===== src/rtl/present80_enc_core.sv =====
// Iterative PRESENT-80 encryption core: one full round (addRoundKey, sBoxLayer,
// pLayer) plus one key-schedule step per clock, final whitening with K32.
module present80_enc_core #(
  parameter int NUM_ROUNDS = 31
) (
  input  logic        clk,
  input  logic        rst_n,
  input  logic        start,
  input  logic [63:0] plaintext,
  input  logic [79:0] key,
  output logic        busy,
  output logic        done,
  output logic [63:0] ciphertext
);

  localparam logic [4:0] LAST_ROUND = 5'(NUM_ROUNDS);

  typedef enum logic {
    IDLE = 1'b0,
    RUN  = 1'b1
  } fsm_e;

  fsm_e        fsm_q,   fsm_d;
  logic [63:0] state_q, state_d;
  logic [79:0] key_q,   key_d;
  logic [4:0]  round_q, round_d;
  logic [63:0] ct_q,    ct_d;
  logic        done_q,  done_d;

  logic [63:0] add_key;
  logic [63:0] sub_out;
  logic [63:0] perm_out;
  logic [79:0] key_rot;
  logic [79:0] key_next;

  function automatic logic [3:0] sbox(input logic [3:0] x);
    logic [3:0] y;
    case (x)
      4'h0: y = 4'hC;
      4'h1: y = 4'h5;
      4'h2: y = 4'h6;
      4'h3: y = 4'hB;
      4'h4: y = 4'h9;
      4'h5: y = 4'h0;
      4'h6: y = 4'hA;
      4'h7: y = 4'hD;
      4'h8: y = 4'h3;
      4'h9: y = 4'hE;
      4'hA: y = 4'hF;
      4'hB: y = 4'h8;
      4'hC: y = 4'h4;
      4'hD: y = 4'h7;
      4'hE: y = 4'h1;
      default: y = 4'h2;
    endcase
    return y;
  endfunction

  // Bit j moves to (16*j) mod 63; bit 63 stays put. Pure wiring after synthesis.
  function automatic logic [63:0] p_layer(input logic [63:0] s);
    logic [63:0] p;
    p = '0;
    for (int j = 0; j < 64; j++) begin
      p[(j == 63) ? 63 : ((16 * j) % 63)] = s[j];
    end
    return p;
  endfunction

  always_comb begin
    add_key = state_q ^ key_q[79:16];
    sub_out = '0;
    for (int i = 0; i < 16; i++) begin
      sub_out[4*i +: 4] = sbox(add_key[4*i +: 4]);
    end
    perm_out = p_layer(sub_out);
  end

  // Key schedule step: rotate left 61, S-box the top nibble, mix in the round counter.
  assign key_rot  = {key_q[18:0], key_q[79:19]};
  assign key_next = {sbox(key_rot[79:76]), key_rot[75:20],
                     key_rot[19:15] ^ round_q, key_rot[14:0]};

  // NOTE: every output of this block gets a default first, so no path can infer a latch.
  always_comb begin
    fsm_d   = fsm_q;
    state_d = state_q;
    key_d   = key_q;
    round_d = round_q;
    ct_d    = ct_q;
    done_d  = 1'b0;
    case (fsm_q)
      IDLE: begin
        if (start) begin
          state_d = plaintext;
          key_d   = key;
          round_d = 5'd1;
          fsm_d   = RUN;
        end
      end
      RUN: begin
        state_d = perm_out;
        key_d   = key_next;
        if (round_q == LAST_ROUND) begin
          ct_d   = perm_out ^ key_next[79:16];
          done_d = 1'b1;
          fsm_d  = IDLE;
        end else begin
          round_d = round_q + 5'd1;
        end
      end
      default: fsm_d = IDLE;
    endcase
  end

  // NOTE: sequential state uses non-blocking assignments only; every register,
  // including the wide datapath ones, is cleared so an abort leaves nothing stale.
  always_ff @(posedge clk or negedge rst_n) begin
    if (!rst_n) begin
      fsm_q   <= IDLE;
      state_q <= '0;
      key_q   <= '0;
      round_q <= '0;
      ct_q    <= '0;
      done_q  <= 1'b0;
    end else begin
      fsm_q   <= fsm_d;
      state_q <= state_d;
      key_q   <= key_d;
      round_q <= round_d;
      ct_q    <= ct_d;
      done_q  <= done_d;
    end
  end

  assign busy       = (fsm_q == RUN);
  assign done       = done_q;
  assign ciphertext = ct_q;

endmodule

===== config.mk =====
export PLATFORM = ihp-sg13g2
export DESIGN_NAME = present80_enc_core
export DESIGN_NICKNAME = d
export VERILOG_FILES = /design/src/rtl/present80_enc_core.sv
export SDC_FILE = /design/constraint.sdc
export NUM_CORES = 1
export LEC_CHECK = 0
export BUFFER_PORTS_ARGS = -buffer_cell sg13g2_buf_4
export CAP_MARGIN = 10
export CORE_ASPECT_RATIO = 1.5
export CORE_UTILIZATION = 58
export DETAILED_ROUTE_END_ITERATION = 10
export PLACE_DENSITY = 0.94
export SETUP_SLACK_MARGIN = 0.05
export SYNTH_ARGS = -nofsm -noshare
export SYNTH_HDL_FRONTEND = slang
export SYNTH_SLANG_ARGS = --single-unit

===== constraint.sdc =====
create_clock -name clk -period 1.6 [get_ports clk]
set_input_delay 0.32 -clock clk [delete_from_list [all_inputs] [get_ports clk]]
set_output_delay 0.32 -clock clk [all_outputs]
set_load 0.05 [all_outputs]

===== ihp-sg13g2_excerpts/config.mk =====
# From ihp-sg13g2/config.mk (excerpt)
# A value set with ?= is a default, which the design's own settings replace.
export DONT_USE_CELLS += \
sg13g2_lgcp_1 \
sg13g2_sighold \
sg13g2_slgcp_1 \
sg13g2_dfrbp_2
export CORE_MARGIN ?= 17.5
export PLACE_DENSITY ?= 0.65
export MIN_ROUTING_LAYER    ?= Metal2
export MAX_ROUTING_LAYER    ?= Metal5

===== ihp-sg13g2_excerpts/tech.lef =====
# From ihp-sg13g2/lef/sg13g2_tech.lef (excerpt)
LAYER Metal1
  TYPE ROUTING ;
  DIRECTION HORIZONTAL ;
  PITCH 0.42 ;
  WIDTH 0.16 ;
END Metal1
LAYER Metal2
  TYPE ROUTING ;
  DIRECTION VERTICAL ;
  PITCH 0.48 ;
  WIDTH 0.20 ;
END Metal2
LAYER Metal3
  TYPE ROUTING ;
  DIRECTION HORIZONTAL ;
  PITCH 0.42 ;
  WIDTH 0.20 ;
END Metal3
LAYER Metal4
  TYPE ROUTING ;
  DIRECTION VERTICAL ;
  PITCH 0.48 ;
  WIDTH 0.20 ;
END Metal4
LAYER Metal5
  TYPE ROUTING ;
  DIRECTION HORIZONTAL ;
  PITCH 0.42 ;
  WIDTH 0.20 ;
END Metal5
# From ihp-sg13g2/lef/sg13g2_stdcell.lef (excerpt)
SITE CoreSite
  CLASS CORE ;
  SIZE 0.48 BY 3.78 ;
END CoreSite

===== ihp-sg13g2_excerpts/setRC.tcl =====
# From ihp-sg13g2/setRC.tcl (excerpt)
# Resistance in kohm and capacitance in pF, per um of wire. Final timing uses extracted values instead.
set_layer_rc -layer Metal2 -resistance 2.53519E-03 -capacitance 1.69121E-04
set_layer_rc -layer Metal3 -resistance 1.54329E-03 -capacitance 1.82832E-04
set_layer_rc -layer Metal4 -resistance 6.31424E-04 -capacitance 1.66454E-04
set_layer_rc -layer Metal5 -resistance 6.84051E-04 -capacitance 8.57431E-05
set_wire_rc -signal -resistance 2.07259E-03 -capacitance 1.73072E-04
set_wire_rc -clock -resistance 2.48603E-03 -capacitance 1.44812E-04

===== ihp-sg13g2_excerpts/cells.lib =====
/* An excerpt, not the whole library; the values are those that the flow read. Cells: for some kinds
   of gate, the type with the most total area after synthesis (run 1). It also covers part of the
   worst setup path after synthesis (run 1). Some of that path's arcs have their delay table, in
   full. Of an arc's conditions, only those that set its delay on the path are kept. Other cells,
   attributes and tables are omitted. */
/* ihp-sg13g2/lib/sg13g2_stdcell_typ_1p20V_25C.lib */
library (sg13g2_stdcell_typ_1p20V_25C) {
  delay_model : table_lookup;
  capacitive_load_unit (1,pf);
  leakage_power_unit : "1pW";
  time_unit : "1ns";
  voltage_unit : "1V";
  nom_temperature : 25;
  nom_voltage : 1.2;
  operating_conditions (sg13g2_stdcell_typ_1p20V_25C) {
    process : 1;
    temperature : 25;
    voltage : 1.2;
  }
  lu_table_template (TIMING_DELAY_7x7ds1) {
    variable_1 : input_net_transition;
    variable_2 : total_output_net_capacitance;
  }
  cell (sg13g2_buf_1) {
    area : 7.2576;
    pin (X) {
      direction : "output";
      function : "A";
      timing () {
        related_pin : "A";
        timing_sense : positive_unate;
        timing_type : combinational;
        cell_rise (TIMING_DELAY_7x7ds1) {
          index_1 ("0.0186, 0.0966, 0.174, 0.3294, 0.6408, 1.263, 2.5074");
          index_2 ("0.001, 0.0234, 0.039, 0.0648, 0.108, 0.18, 0.3");
          values ( \
            "0.0497009, 0.115315, 0.158891, 0.230819, 0.350969, 0.551218, 0.884669", \
            "0.0829743, 0.149228, 0.192875, 0.26469, 0.385024, 0.585176, 0.91895", \
            "0.103788, 0.170779, 0.214343, 0.286279, 0.406452, 0.606907, 0.940268", \
            "0.132908, 0.202704, 0.246186, 0.317797, 0.437829, 0.63809, 0.971759", \
            "0.172056, 0.249008, 0.292117, 0.363637, 0.483223, 0.683356, 1.01661", \
            "0.224761, 0.315172, 0.358203, 0.429152, 0.5489, 0.747993, 1.08054", \
            "0.295565, 0.406667, 0.45348, 0.525325, 0.64542, 0.845755, 1.1786" \
          );
        }
      }
    }
    pin (A) {
      direction : "input";
      capacitance : 0.00226339;
    }
  }
  cell (sg13g2_dfrbpq_1) {
    area : 48.9888;
    cell_leakage_power : 510.516;
    pin (Q) {
      direction : "output";
      function : "IQ";
    }
    pin (CLK) {
      direction : "input";
      capacitance : 0.00276968;
    }
    pin (D) {
      direction : "input";
      capacitance : 0.00141962;
    }
    pin (RESET_B) {
      direction : "input";
      capacitance : 0.00508666;
    }
    ff (IQ,IQN) {
      clear : "RESET_B'";
      clocked_on : "CLK";
      next_state : "D";
    }
  }
  cell (sg13g2_mux2_1) {
    area : 18.144;
    pin (X) {
      direction : "output";
      function : "(!S*A0)+(S*A1)";
      timing () {
        related_pin : "S";
        timing_sense : negative_unate;
        timing_type : combinational;
        when : "(A0 * !A1)";
        cell_fall (TIMING_DELAY_7x7ds1) {
          index_1 ("0.0186, 0.0966, 0.174, 0.3294, 0.6408, 1.263, 2.5074");
          index_2 ("0.001, 0.0234, 0.039, 0.0648, 0.108, 0.18, 0.3");
          values ( \
            "0.138607, 0.204684, 0.240811, 0.299048, 0.395457, 0.555442, 0.821987", \
            "0.171992, 0.237997, 0.274246, 0.332492, 0.428918, 0.58914, 0.855724", \
            "0.193266, 0.259153, 0.295551, 0.353757, 0.450214, 0.610351, 0.876965", \
            "0.223782, 0.289763, 0.326061, 0.384371, 0.480781, 0.640974, 0.90745", \
            "0.268417, 0.334422, 0.370815, 0.429111, 0.525507, 0.685743, 0.952196", \
            "0.330238, 0.396961, 0.433315, 0.491585, 0.588106, 0.748273, 1.01484", \
            "0.412935, 0.481315, 0.517845, 0.576458, 0.672935, 0.833431, 1.0999" \
          );
        }
      }
    }
    pin (A0) {
      direction : "input";
      capacitance : 0.00278055;
    }
    pin (A1) {
      direction : "input";
      capacitance : 0.00288461;
    }
    pin (S) {
      direction : "input";
      capacitance : 0.00505031;
    }
  }
  cell (sg13g2_o21ai_1) {
    area : 9.072;
    cell_leakage_power : 126.64;
    pin (Y) {
      direction : "output";
      function : "!((A1+A2)*B1)";
    }
    pin (A1) {
      direction : "input";
      capacitance : 0.00337155;
    }
    pin (A2) {
      direction : "input";
      capacitance : 0.0033406;
    }
    pin (B1) {
      direction : "input";
      capacitance : 0.00320963;
    }
  }
  cell (sg13g2_xnor2_1) {
    area : 14.5152;
    cell_leakage_power : 194.767;
    pin (Y) {
      direction : "output";
      function : "!(A^B)";
    }
    pin (A) {
      direction : "input";
      capacitance : 0.00562179;
    }
    pin (B) {
      direction : "input";
      capacitance : 0.00508831;
    }
  }
}

# Cells and area after synthesis (run 1), for the excerpt's cell types
[synth_cells_by_type]
columns = ["cell_type", "n", "total_area_um2"]
rows = [
  ["dfrbpq_1", 215, 10532.6],
  ["o21ai_1", 204, 1850.7],
  ["xnor2_1", 115, 1669.2],
  ["mux2_1", 57, 1034.2],
  ["buf_1", 96, 696.7],
  ["types not in the excerpt (22)", 789, 7594.4],
  ["total", 1476, 23377.8],
]

# Slew, load and delay along the worst setup path after synthesis (run 1)
# OpenSTA, ideal clock, no wires.
[synth_path_start]
path_type = "input -> register"
input_arrival_ns = 0.3200
[synth_arcs]
columns = ["cell_type", "pins", "edge_in_out", "in_slew_ns", "fanout", "load_cap_pF", "arc_delay_ns"]
rows = [
  ["buf_1", "A->X", "rise->rise", 0.0000, 3, 0.0075, 0.0608],
  ["buf_1", "A->X", "rise->rise", 0.0400, 10, 0.0229, 0.1232],
  ["buf_1", "A->X", "rise->rise", 0.1019, 10, 0.0510, 0.2276],
  ["mux2_1", "S->X", "rise->fall", 0.2150, 1, 0.0028, 0.2068],
  ["mux2_1", "A1->X", "fall->fall", 0.0353, 1, 0.0014, 0.1052],
]
[synth_capture]
arrival_time_ns = 1.0436
required_ns = 1.4778
slack_ns = 0.4342

==> reports/qor.yml, run 1 <==
outcome: "finished, final reports clean"
synth.avg_cell_area_um2: 15.8
io_pins: 213
yosys.area_share.simple: 0.171
worstPathArrival_ns: 1.73
slowest_stage: "xor2_1"
setup_slack_ns: 0.0465
postSynthCellCount: 1476
synth_area_um2: 23400
synth-compound-area-share: 0.160
period_share: 0.971
cap_violations: 0
wl_per_cell_um: 36.8
rsz0062_at_grt: "false"
place_inst: 1770
hold_violations: 0
rows: 64
yosys.area.top_type: "dfrbpq_1"
yosysSeqAreaShare: 0.451
fin_area_um2: 28600
routed.top_layer: "Metal5"
stdcell_count: 1818
synth_comb_area_leader: "simple AND/OR/NAND/NOR gates"
critPathTopFamily: "XOR/XNOR gates"
syn-num-nets: 1623
dr.pass1.iters: 5
wl_metal4_um: 11000
antenna_found_initial: 0
drt_iter0_markers: 1485
cts_hold_buffers: 0
slew_violations: 0
synth_seq_cells: 215
routabilityCongestion: 0.554
grt_pass1_vias: 12400
initial_core_util: 0.592
diodes: 0
die-area_um2: 55900
endpoint_kind: "flop"
cp-start-kind: "flop"
taps: 0
ant_nets: 0
cts.htree.levels: 2
finalSetupViolations: 0
dieWidth_um: 199
cpPeakStageDelay_ns: 0.37
grt_max_degree: 9
syn2layout_area_growth_pct: 22.4
final.setup_skew_ns: 0.0118
placed_cell_area_um2: 27100
place_ws_ns: -0.00512
crit_type: "reg2reg"
path_cells: "xor2_1, buf_1, xnor2_1, xnor2_1, xor2_1, o21ai_1"
cts.sinks: 215
fillCellCount: 1574
cp_max_fo: 6
synth_xor_xnor_area_share: 0.132
min_period_ns: 1.55
fmax_mhz: 644
root_buffer: "buf_8"
worstMarginPinSlew_ns: 0.379
vias: 13500
clk_latency_ns: 0.31
yosys.cell_types.count: 27
cts_buffer_depth: 3
muxShareOfSynthArea: 0.0442
viasPerCell: 7.43
drv_fanout: 0
grt_usage: 0.153
dp_hpwl_um: 51000
metal2_length_um: 30200
max-slew-margin-rel: 0.849
mostFrequentLayoutCells: "217 x buf_4, 215 x dfrbpq_1, 210 x nand2_1"
drive_above_1_share: 0.150
clk_pin_slew_ns: 0.03
port_buffers: 212
synth_warnings: 1
cts_tree: "built"
die_h_um: 281
dr_wl_metal3_um: 25400
hp-class: "in2reg"
yosysTopAreaCellShare: 0.451
grt_pass1_wl_um: 97200
cts_made_buffers: 32
drc_errors: 0
netlist_top_cells_area: "dfrbpq_1 45%, o21ai_1 7.9%, xnor2_1 7.1%"
required_ns: 1.78
wl_um: 66800
grt_overflow: 0
core_area_um2: 39500
final_common_cell: "buf_4"
final_nets: 1965
holdWs_ns: 0.231
critical_path_buf_inv_count: 1
[worst paths after layout]
kind                                            start                          to  slack (ns)  cells after the start
max reg2reg                     key_q[47]$_DFFE_PN0P_   ciphertext[7]$_DFFE_PN0P_        0.05                      6
min                                             start      round_q[4]$_DFFE_PN0P_        0.23                      2
max in group asynchronous                       rst_n     state_q[37]$_DFFE_PN0P_        0.76                      4
min reg2reg                ciphertext[30]$_DFFE_PN0P_  ciphertext[30]$_DFFE_PN0P_        0.29                      2
min in group asynchronous                       rst_n   ciphertext[9]$_DFFE_PN0P_        0.27                      1
max                             key_q[47]$_DFFE_PN0P_   ciphertext[7]$_DFFE_PN0P_        0.05                      6
[sequential cells by signal (all words and copies together), names as in the netlist]
name / cells
key_q: 80
done: 1
ciphertext: 64
busy: 1
round_q: 5
state_q: 64
[Yosys cell counts, drive strengths merged]
master	number
nor3	11
nor2b	2
nor2	44
mux2	57
a221oi	40
nor4	33
xor2	97
o21ai	204
and2	105
and4	3
and3	2
nand3	31
nand4	7
a21oi	122
dfrbpq	215
nand3b	10
nand2b	19
or2	1
xnor2	115
buf	119
a22oi	19
nand2	210
inv	10
[kinds of logic (layout without fill, tap and decap cells)]
logic type	Yosys count	count (layout)
AOI/OAI and AO/OA	385	385
xor gates and xnor gates	212	212
buffers and inverters	129	471
DFF	215	215
muxes	57	57
and+or+nand+nor	478	478
[cell type report]
class / instances / area (µm²) / area share
flip-flops and latches: 215 / 10500 / 0.368
multi-input cells: 1132 / 11900 / 0.415
repair buffers: 427 / 4770 / 0.167
clock inverters: 1 / 5.44 / 0.000190
inverters: 10 / 56.2 / 0.00197
clock buffers: 33 / 1390 / 0.0485
[per-stage QoR]
step,util,TNS [ns]
final,0.725,0
after floorplan,-,0
after global placement,0.686,0
after CTS,0.722,0
after detailed placement,0.687,-0.00512
after global routing,0.725,0
[repair_timing]
| action | in CTS | in global routing |
|---|---|---|
| resized for setup | 0 | 1 |
| setup endpoints to repair | 1 | 14 |
| setup buffers | 2 | 12 |
| endpoints found under the hold margin | 0 | 0 |
| pin swaps | 1 | 6 |
[per-layer routing]
metal	up-vias	track usage
Metal5	-	0
Metal4	31	0.0451
Metal3	1295	0.200
Metal2	6228	0.387
Metal1	5955	-
Power of run 1 is left out: the tool's default activity adds up to more than one toggle a clock period on the data nets, which glitch-free logic cannot reach.
==> run 2: changes to the inputs <==
--- a/config.mk
+++ b/config.mk
@@ -8,9 +8,10 @@
 export BUFFER_PORTS_ARGS = -buffer_cell sg13g2_buf_4
 export CAP_MARGIN = 10
 export CORE_ASPECT_RATIO = 1.5
-export CORE_UTILIZATION = 58
+export CORE_UTILIZATION = 59
+export CTS_BUF_LIST = sg13g2_buf_8
 export DETAILED_ROUTE_END_ITERATION = 10
-export PLACE_DENSITY = 0.94
+export PLACE_DENSITY = 0.95
 export SETUP_SLACK_MARGIN = 0.05
 export SYNTH_ARGS = -nofsm -noshare
 export SYNTH_HDL_FRONTEND = slang
==> run 2 against run 1 <==
Via count fell by 5.8%. Core utilization fell by 1.5 points. First-iteration DRC count fell by 6.5%. Sequential share of layout area rose by 1.0 points. Critical endpoint is now ciphertext[24]$_DFFE_PN0P_.
==> reports/qor.yml, run 2 (synthesis results as in run 1) <==
outcome: "finished, final reports clean"  # unchanged
rows: 64  # unchanged
r2r_slack_ns: 0.08  # was 0.05 ns
rsz0062_at_grt: "false"  # unchanged
reg2regPathDepth: 5  # was 6
grt_pass1_wl_um: 89100  # was 97200 µm
cap_violations: 0  # unchanged
hold_depth: 2  # unchanged
dieWidth_um: 198  # was 199 µm
routabilityCongestion: 0.540  # was 0.554
endpoint_kind: "flop"  # unchanged
grt_max_degree: 9  # unchanged
port_buffers: 212  # unchanged
path_cells: "xor2_1, xnor2_1, a221oi_1, xnor2_1, o21ai_1"  # was xor2_1, buf_1, xnor2_1, xnor2_1, xor2_1, o21ai_1
cts_made_buffers: 32  # unchanged
cp_max_fo: 8  # was 6
core_area_um2: 39200  # was 39500 µm²
hold_start: "ciphertext[62]$_DFFE_PN0P_"  # was start
max-slew-margin-rel: 0.831  # was 0.849
grt_usage: 0.143  # was 0.153
worstMarginPinSlew_ns: 0.424  # was 0.379 ns
setup_slack_ns: 0.0829  # was 0.0465 ns
final.setup_skew_ns: 0.00851  # was 0.0118 ns
worstPathArrival_ns: 1.66  # was 1.73 ns
r2r_start: "key_q[51]$_DFFE_PN0P_"  # was key_q[47]$_DFFE_PN0P_
viasPerCell: 7.06  # was 7.43
die_h_um: 279  # was 281 µm
vias: 12700  # was 13.5k
place_inst: 1765  # was 1770
syn2layout_area_growth_pct: 19.1  # was 22.4%
initial_core_util: 0.596  # was 0.592
clk_pin_slew_ns: 0.03  # about the same
grt_overflow: 0  # unchanged
drt_iter0_markers: 1388  # was 1485
wl_um: 61000  # was 66800 µm
grt_pass1_vias: 11700  # was 12.4k
die-area_um2: 55100  # was 55900 µm²
antenna_found_initial: 0  # unchanged
largest_reg_flops: 80  # unchanged
slowest_stage: "xor2_1"  # unchanged
worst_path_most_repeated_cell: "xnor2_1"
cts_resized: 0  # unchanged
min_period_ns: 1.52  # was 1.55 ns
rr_endpoint: "ciphertext[24]$_DFFE_PN0P_"  # was ciphertext[7]$_DFFE_PN0P_
drc_errors: 0  # unchanged
io_pins: 213  # unchanged
clk_latency_ns: 0.27  # was 0.31 ns
wl_per_cell_um: 33.9  # was 36.8 µm
taps: 0  # unchanged
final_common_cell: "dfrbpq_1"  # was buf_4
drive_above_1_share: 0.146  # was 0.150
hold_violations: 0  # unchanged
cts.htree.levels: 2  # unchanged
stdcell_count: 1801  # was 1818
root_buffer: "buf_8"  # unchanged
cts_setup_buffers: 0  # was 2
finalSetupViolations: 0  # unchanged
hold-path-endpoint: "ciphertext[62]$_DFFE_PN0P_"  # was round_q[4]$_DFFE_PN0P_
mostFrequentLayoutCells: "215 x dfrbpq_1, 214 x buf_4, 210 x nand2_1"  # was 217 x buf_4, 215 x dfrbpq_1, 210 x nand2_1
cts_tree: "built"  # unchanged
period_share: 0.948  # was 0.971
drv_fanout: 0  # unchanged
place_ws_ns: 0.163  # was -0.00512 ns
diodes: 0  # unchanged
fmax_mhz: 659  # was 644 MHz
setup_tns_ns: 0  # unchanged
required_ns: 1.74  # was 1.78 ns
crit_type: "reg2reg"  # unchanged
cts_hold_buffers: 0  # unchanged
final_core_utilization: 0.710  # was 0.725
regMostFlops: "key_q"  # unchanged
dr.pass1.iters: 5  # unchanged
cts_buffer_depth: 3  # unchanged
slew_violations: 0  # unchanged
cts.sinks: 215  # unchanged
dp_hpwl_um: 50400  # was 51000 µm
ant_nets: 0  # unchanged
cp-start-kind: "flop"  # unchanged
cpPeakStageDelay_ns: 0.33  # was 0.37 ns
hp-class: "reg2reg"  # was in2reg
final_nets: 1948  # was 1965
## run 2: final cells by class
cell class | count | area, µm²
Clock inverter | 1 | 5.44
Clock buffer | 33 | 778
Sequential cell | 215 | 10500
Timing Repair Buffer | 410 | 4610
Fill cell | 1655 | 11400
Multi-Input combinational cell | 1132 | 11900
Inverter | 10 | 56.2
## run 2: through the flow
step | area (µm²) | hold slack (ns)
3_5_place_dp | 27100 | 0.279
6_report | 27900 | 0.285
3_3_place_gp | 27100 | 0.274
2_1_floorplan | 23400 | 0.288
5_1_grt | 27900 | 0.279
4_1_cts | 27800 | 0.281
## run 2: metal layers
metal	track usage	vias up	part of all wire	wire length, µm
Metal5	0.000127	-	0.00054	33
Metal4	0.0361	8	0.13	8140
Metal3	0.191	888	0.39	23900
Metal2	0.367	5924	0.47	28900
Metal1	-	5902	-	-
## run 2: worst max-delay path by stage
| stage | slack [ns] | startpoint | cells after the start | end |
|---|---|---|---|---|
| after floorplan | 0.43 | start | 5 | state_q[38]$_DFFE_PN0P_ |
| after global placement | 0.22 | key_q[17]$_DFFE_PN0P_ | 7 | ciphertext[32]$_DFFE_PN0P_ |
| after detailed placement | 0.16 | key_q[16]$_DFFE_PN0P_ | 7 | ciphertext[32]$_DFFE_PN0P_ |
| after CTS | 0.15 | busy$_DFF_PN0_ | 3 | busy |
| after global routing | 0.06 | key_q[51]$_DFFE_PN0P_ | 5 | ciphertext[24]$_DFFE_PN0P_ |
| final | 0.08 | key_q[51]$_DFFE_PN0P_ | 5 | ciphertext[24]$_DFFE_PN0P_ |
## run 2: critical path, delay by kind of cell, from the launching register on
family | cells | cell delay, ns
flip-flops | 1 | 0.27
AO/OA/AOI/OAI | 2 | 0.42
XOR/XNOR | 3 | 0.70
Power of run 2 is left out for the same reason.
==> run 3: changes to the inputs <==
--- a/config.mk
+++ b/config.mk
@@ -12,6 +12,7 @@
 export CTS_BUF_LIST = sg13g2_buf_8
 export DETAILED_ROUTE_END_ITERATION = 10
 export PLACE_DENSITY = 0.95
+export REMOVE_ABC_BUFFERS = 1
 export SETUP_SLACK_MARGIN = 0.05
 export SYNTH_ARGS = -nofsm -noshare
 export SYNTH_HDL_FRONTEND = slang
==> run 3 against run 2 <==
First-iteration DRC count shrank 13%. Global-route usage down 0.49 points. Sequential share of layout area hardly changed. Non-clock buffer count shrank 16. Count of clock-buffer cells in the layout unchanged. Critical path depth is 2 lower. Final area about the same. Wire length down 3.0%. Maximum frequency rose by 4.8%. Clock skew rose by 0.0017 ns. Highest routed layer unchanged.
==> reports/qor.yml, run 3 (synthesis results as in run 1) <==
cts_buffer_depth: 3  # unchanged
dieWidth_um: 198  # unchanged
endpoint_kind: "output port"  # was flop
hp-class: "in2async"  # was reg2reg
fin_area_um2: 27800  # was 27900 µm²
use_metal4: 0.0223  # was 0.0361
cap_violations: 0  # unchanged
period_share: 0.905  # was 0.948
io_pins: 213  # unchanged
rows: 64  # unchanged
initial_core_util: 0.596  # unchanged
cts.htree.levels: 2  # unchanged
final_nets: 1932  # was 1948
crit_type: "reg2out"  # was reg2reg
fmax_mhz: 691  # was 659 MHz
wl_per_cell_um: 33.1  # was 33.9 µm
final_core_utilization: 0.709  # was 0.710
port_buffers: 212  # unchanged
clk_pin_slew_ns: 0.03  # about the same
fillCellCount: 1703  # was 1655
hold_violations: 0  # unchanged
drt_iter0_markers: 1214  # was 1388
final.setup_skew_ns: 0.0102  # was 0.00851 ns
reg2regPathDepth: 5  # unchanged
slew_violations: 0  # unchanged
metal2_usage: 0.372  # was 0.367
cts_made_buffers: 32  # unchanged
dp_hpwl_um: 48100  # was 50400 µm
drc_errors: 0  # unchanged
holdWs_ns: 0.249  # was 0.285 ns
grt_busiest_layer: "Metal2"  # unchanged
die-area_um2: 55100  # unchanged
grt_usage: 0.138  # was 0.143
grt_max_degree: 9  # unchanged
antenna_found_initial: 0  # unchanged
mostFrequentLayoutCells: "218 x buf_4, 215 x dfrbpq_1, 210 x nand2_1"  # was 215 x dfrbpq_1, 214 x buf_4, 210 x nand2_1
grt_overflow: 0  # unchanged
r2r_start: "key_q[63]$_DFFE_PN0P_"  # was key_q[51]$_DFFE_PN0P_
finalSetupViolations: 0  # unchanged
cts_tree: "built"  # unchanged
taps: 0  # unchanged
clk_latency_ns: 0.27  # about the same
cts_hold_buffers: 0  # unchanged
place_ws_ns: 0.149  # was 0.163 ns
min_period_ns: 1.45  # was 1.52 ns
grt_pass1_wl_um: 87200  # was 89100 µm
cp_max_fo: 8  # unchanged
worstPathArrival_ns: 1.13  # was 1.66 ns
cp-start-kind: "flop"  # unchanged
rsz0062_at_grt: "false"  # unchanged
grt_pass1_vias: 11800  # was 11.7k
root_buffer: "buf_8"  # unchanged
largest_reg_flops: 80  # unchanged
regMostFlops: "key_q"  # unchanged
drive_above_1_share: 0.161  # was 0.146
setup_slack_ns: 0.152  # was 0.0829 ns
syn2layout_area_growth_pct: 19.0  # was 19.1%
routabilityCongestion: 0.532  # was 0.540
grt_use_metal3: 0.181  # was 0.191
core_area_um2: 39200  # unchanged
die_h_um: 279  # unchanged
viasPerCell: 7.12  # was 7.06
placed_cell_area_um2: 27000  # was 27100 µm²
worstMarginPinSlew_ns: 0.366  # was 0.424 ns
dr.pass1.iters: 6  # was 5
drv_fanout: 0  # unchanged
diodes: 0  # unchanged
required_ns: 1.28  # was 1.74 ns
ant_nets: 0  # unchanged
wl_um: 59100  # was 61000 µm
cts.sinks: 215  # unchanged
max-slew-margin-rel: 0.854  # was 0.831
final_common_cell: "buf_4"  # was dfrbpq_1
vias: 12700  # about the same
outcome: "finished, final reports clean"  # unchanged
critPathLaunch: "busy$_DFF_PN0_"  # was key_q[51]$_DFFE_PN0P_
-- run 3: changes by cell type in the layout (fill, tap and decap cells not counted) --
cell   previous run  this run
buf_2            11        29
buf_1           181       141
buf_4           214       218
buf_8            37        39
-- run 3: final cells by class --
| type | count | area, µm² | area share |
|---|---|---|---|
| Timing Repair Buffer | 394 | 4590 | 0.165 |
| Multi-Input combinational cell | 1132 | 11900 | 0.426 |
| Clock buffer | 33 | 778 | 0.0280 |
| Sequential cell | 215 | 10500 | 0.378 |
| Inverter | 10 | 56.2 | 0.00202 |
| Clock inverter | 1 | 5.44 | 0.000196 |
-- run 3: path summary, 6_finish.rpt --
kind / to / slack [ns]
worst max-delay path: busy / 0.15
worst min-delay path: ciphertext[21]$_DFFE_PN0P_ / 0.25
worst max register to register: ciphertext[59]$_DFFE_PN0P_ / 0.15
worst min register to register: ciphertext[21]$_DFFE_PN0P_ / 0.29
max in group asynchronous: ciphertext[23]$_DFFE_PN0P_ / 0.77
min in group clk: ciphertext[21]$_DFFE_PN0P_ / 0.29
-- run 3: timing repair --
action	4_1_cts	5_1_grt
resized for setup	0	0
endpoints found under the setup margin	0	1
setup buffers	0	2
-- run 3: per-layer routing --
metal | routed length, µm | part of all wire
Metal3 | 22900 | 0.39
Metal2 | 29000 | 0.49
Metal4 | 7120 | 0.12
Metal5 | 105 | 0.0018
-- run 3: worst max-delay path: stages (launching register included) --
cell,delay [ns]
dfrbpq_1,0.26
buf_1,0.24
buf_2,0.20
buf_4,0.16
-- run 3: stage by stage --
stage	setup TNS [ns]	std cells
floorplan	-566.50	1357
global placement	0	1747
detailed placement	0	1749
CTS	0	1783
global route	0	1785
finish	0	1785
Power of run 3 is left out for the same reason.
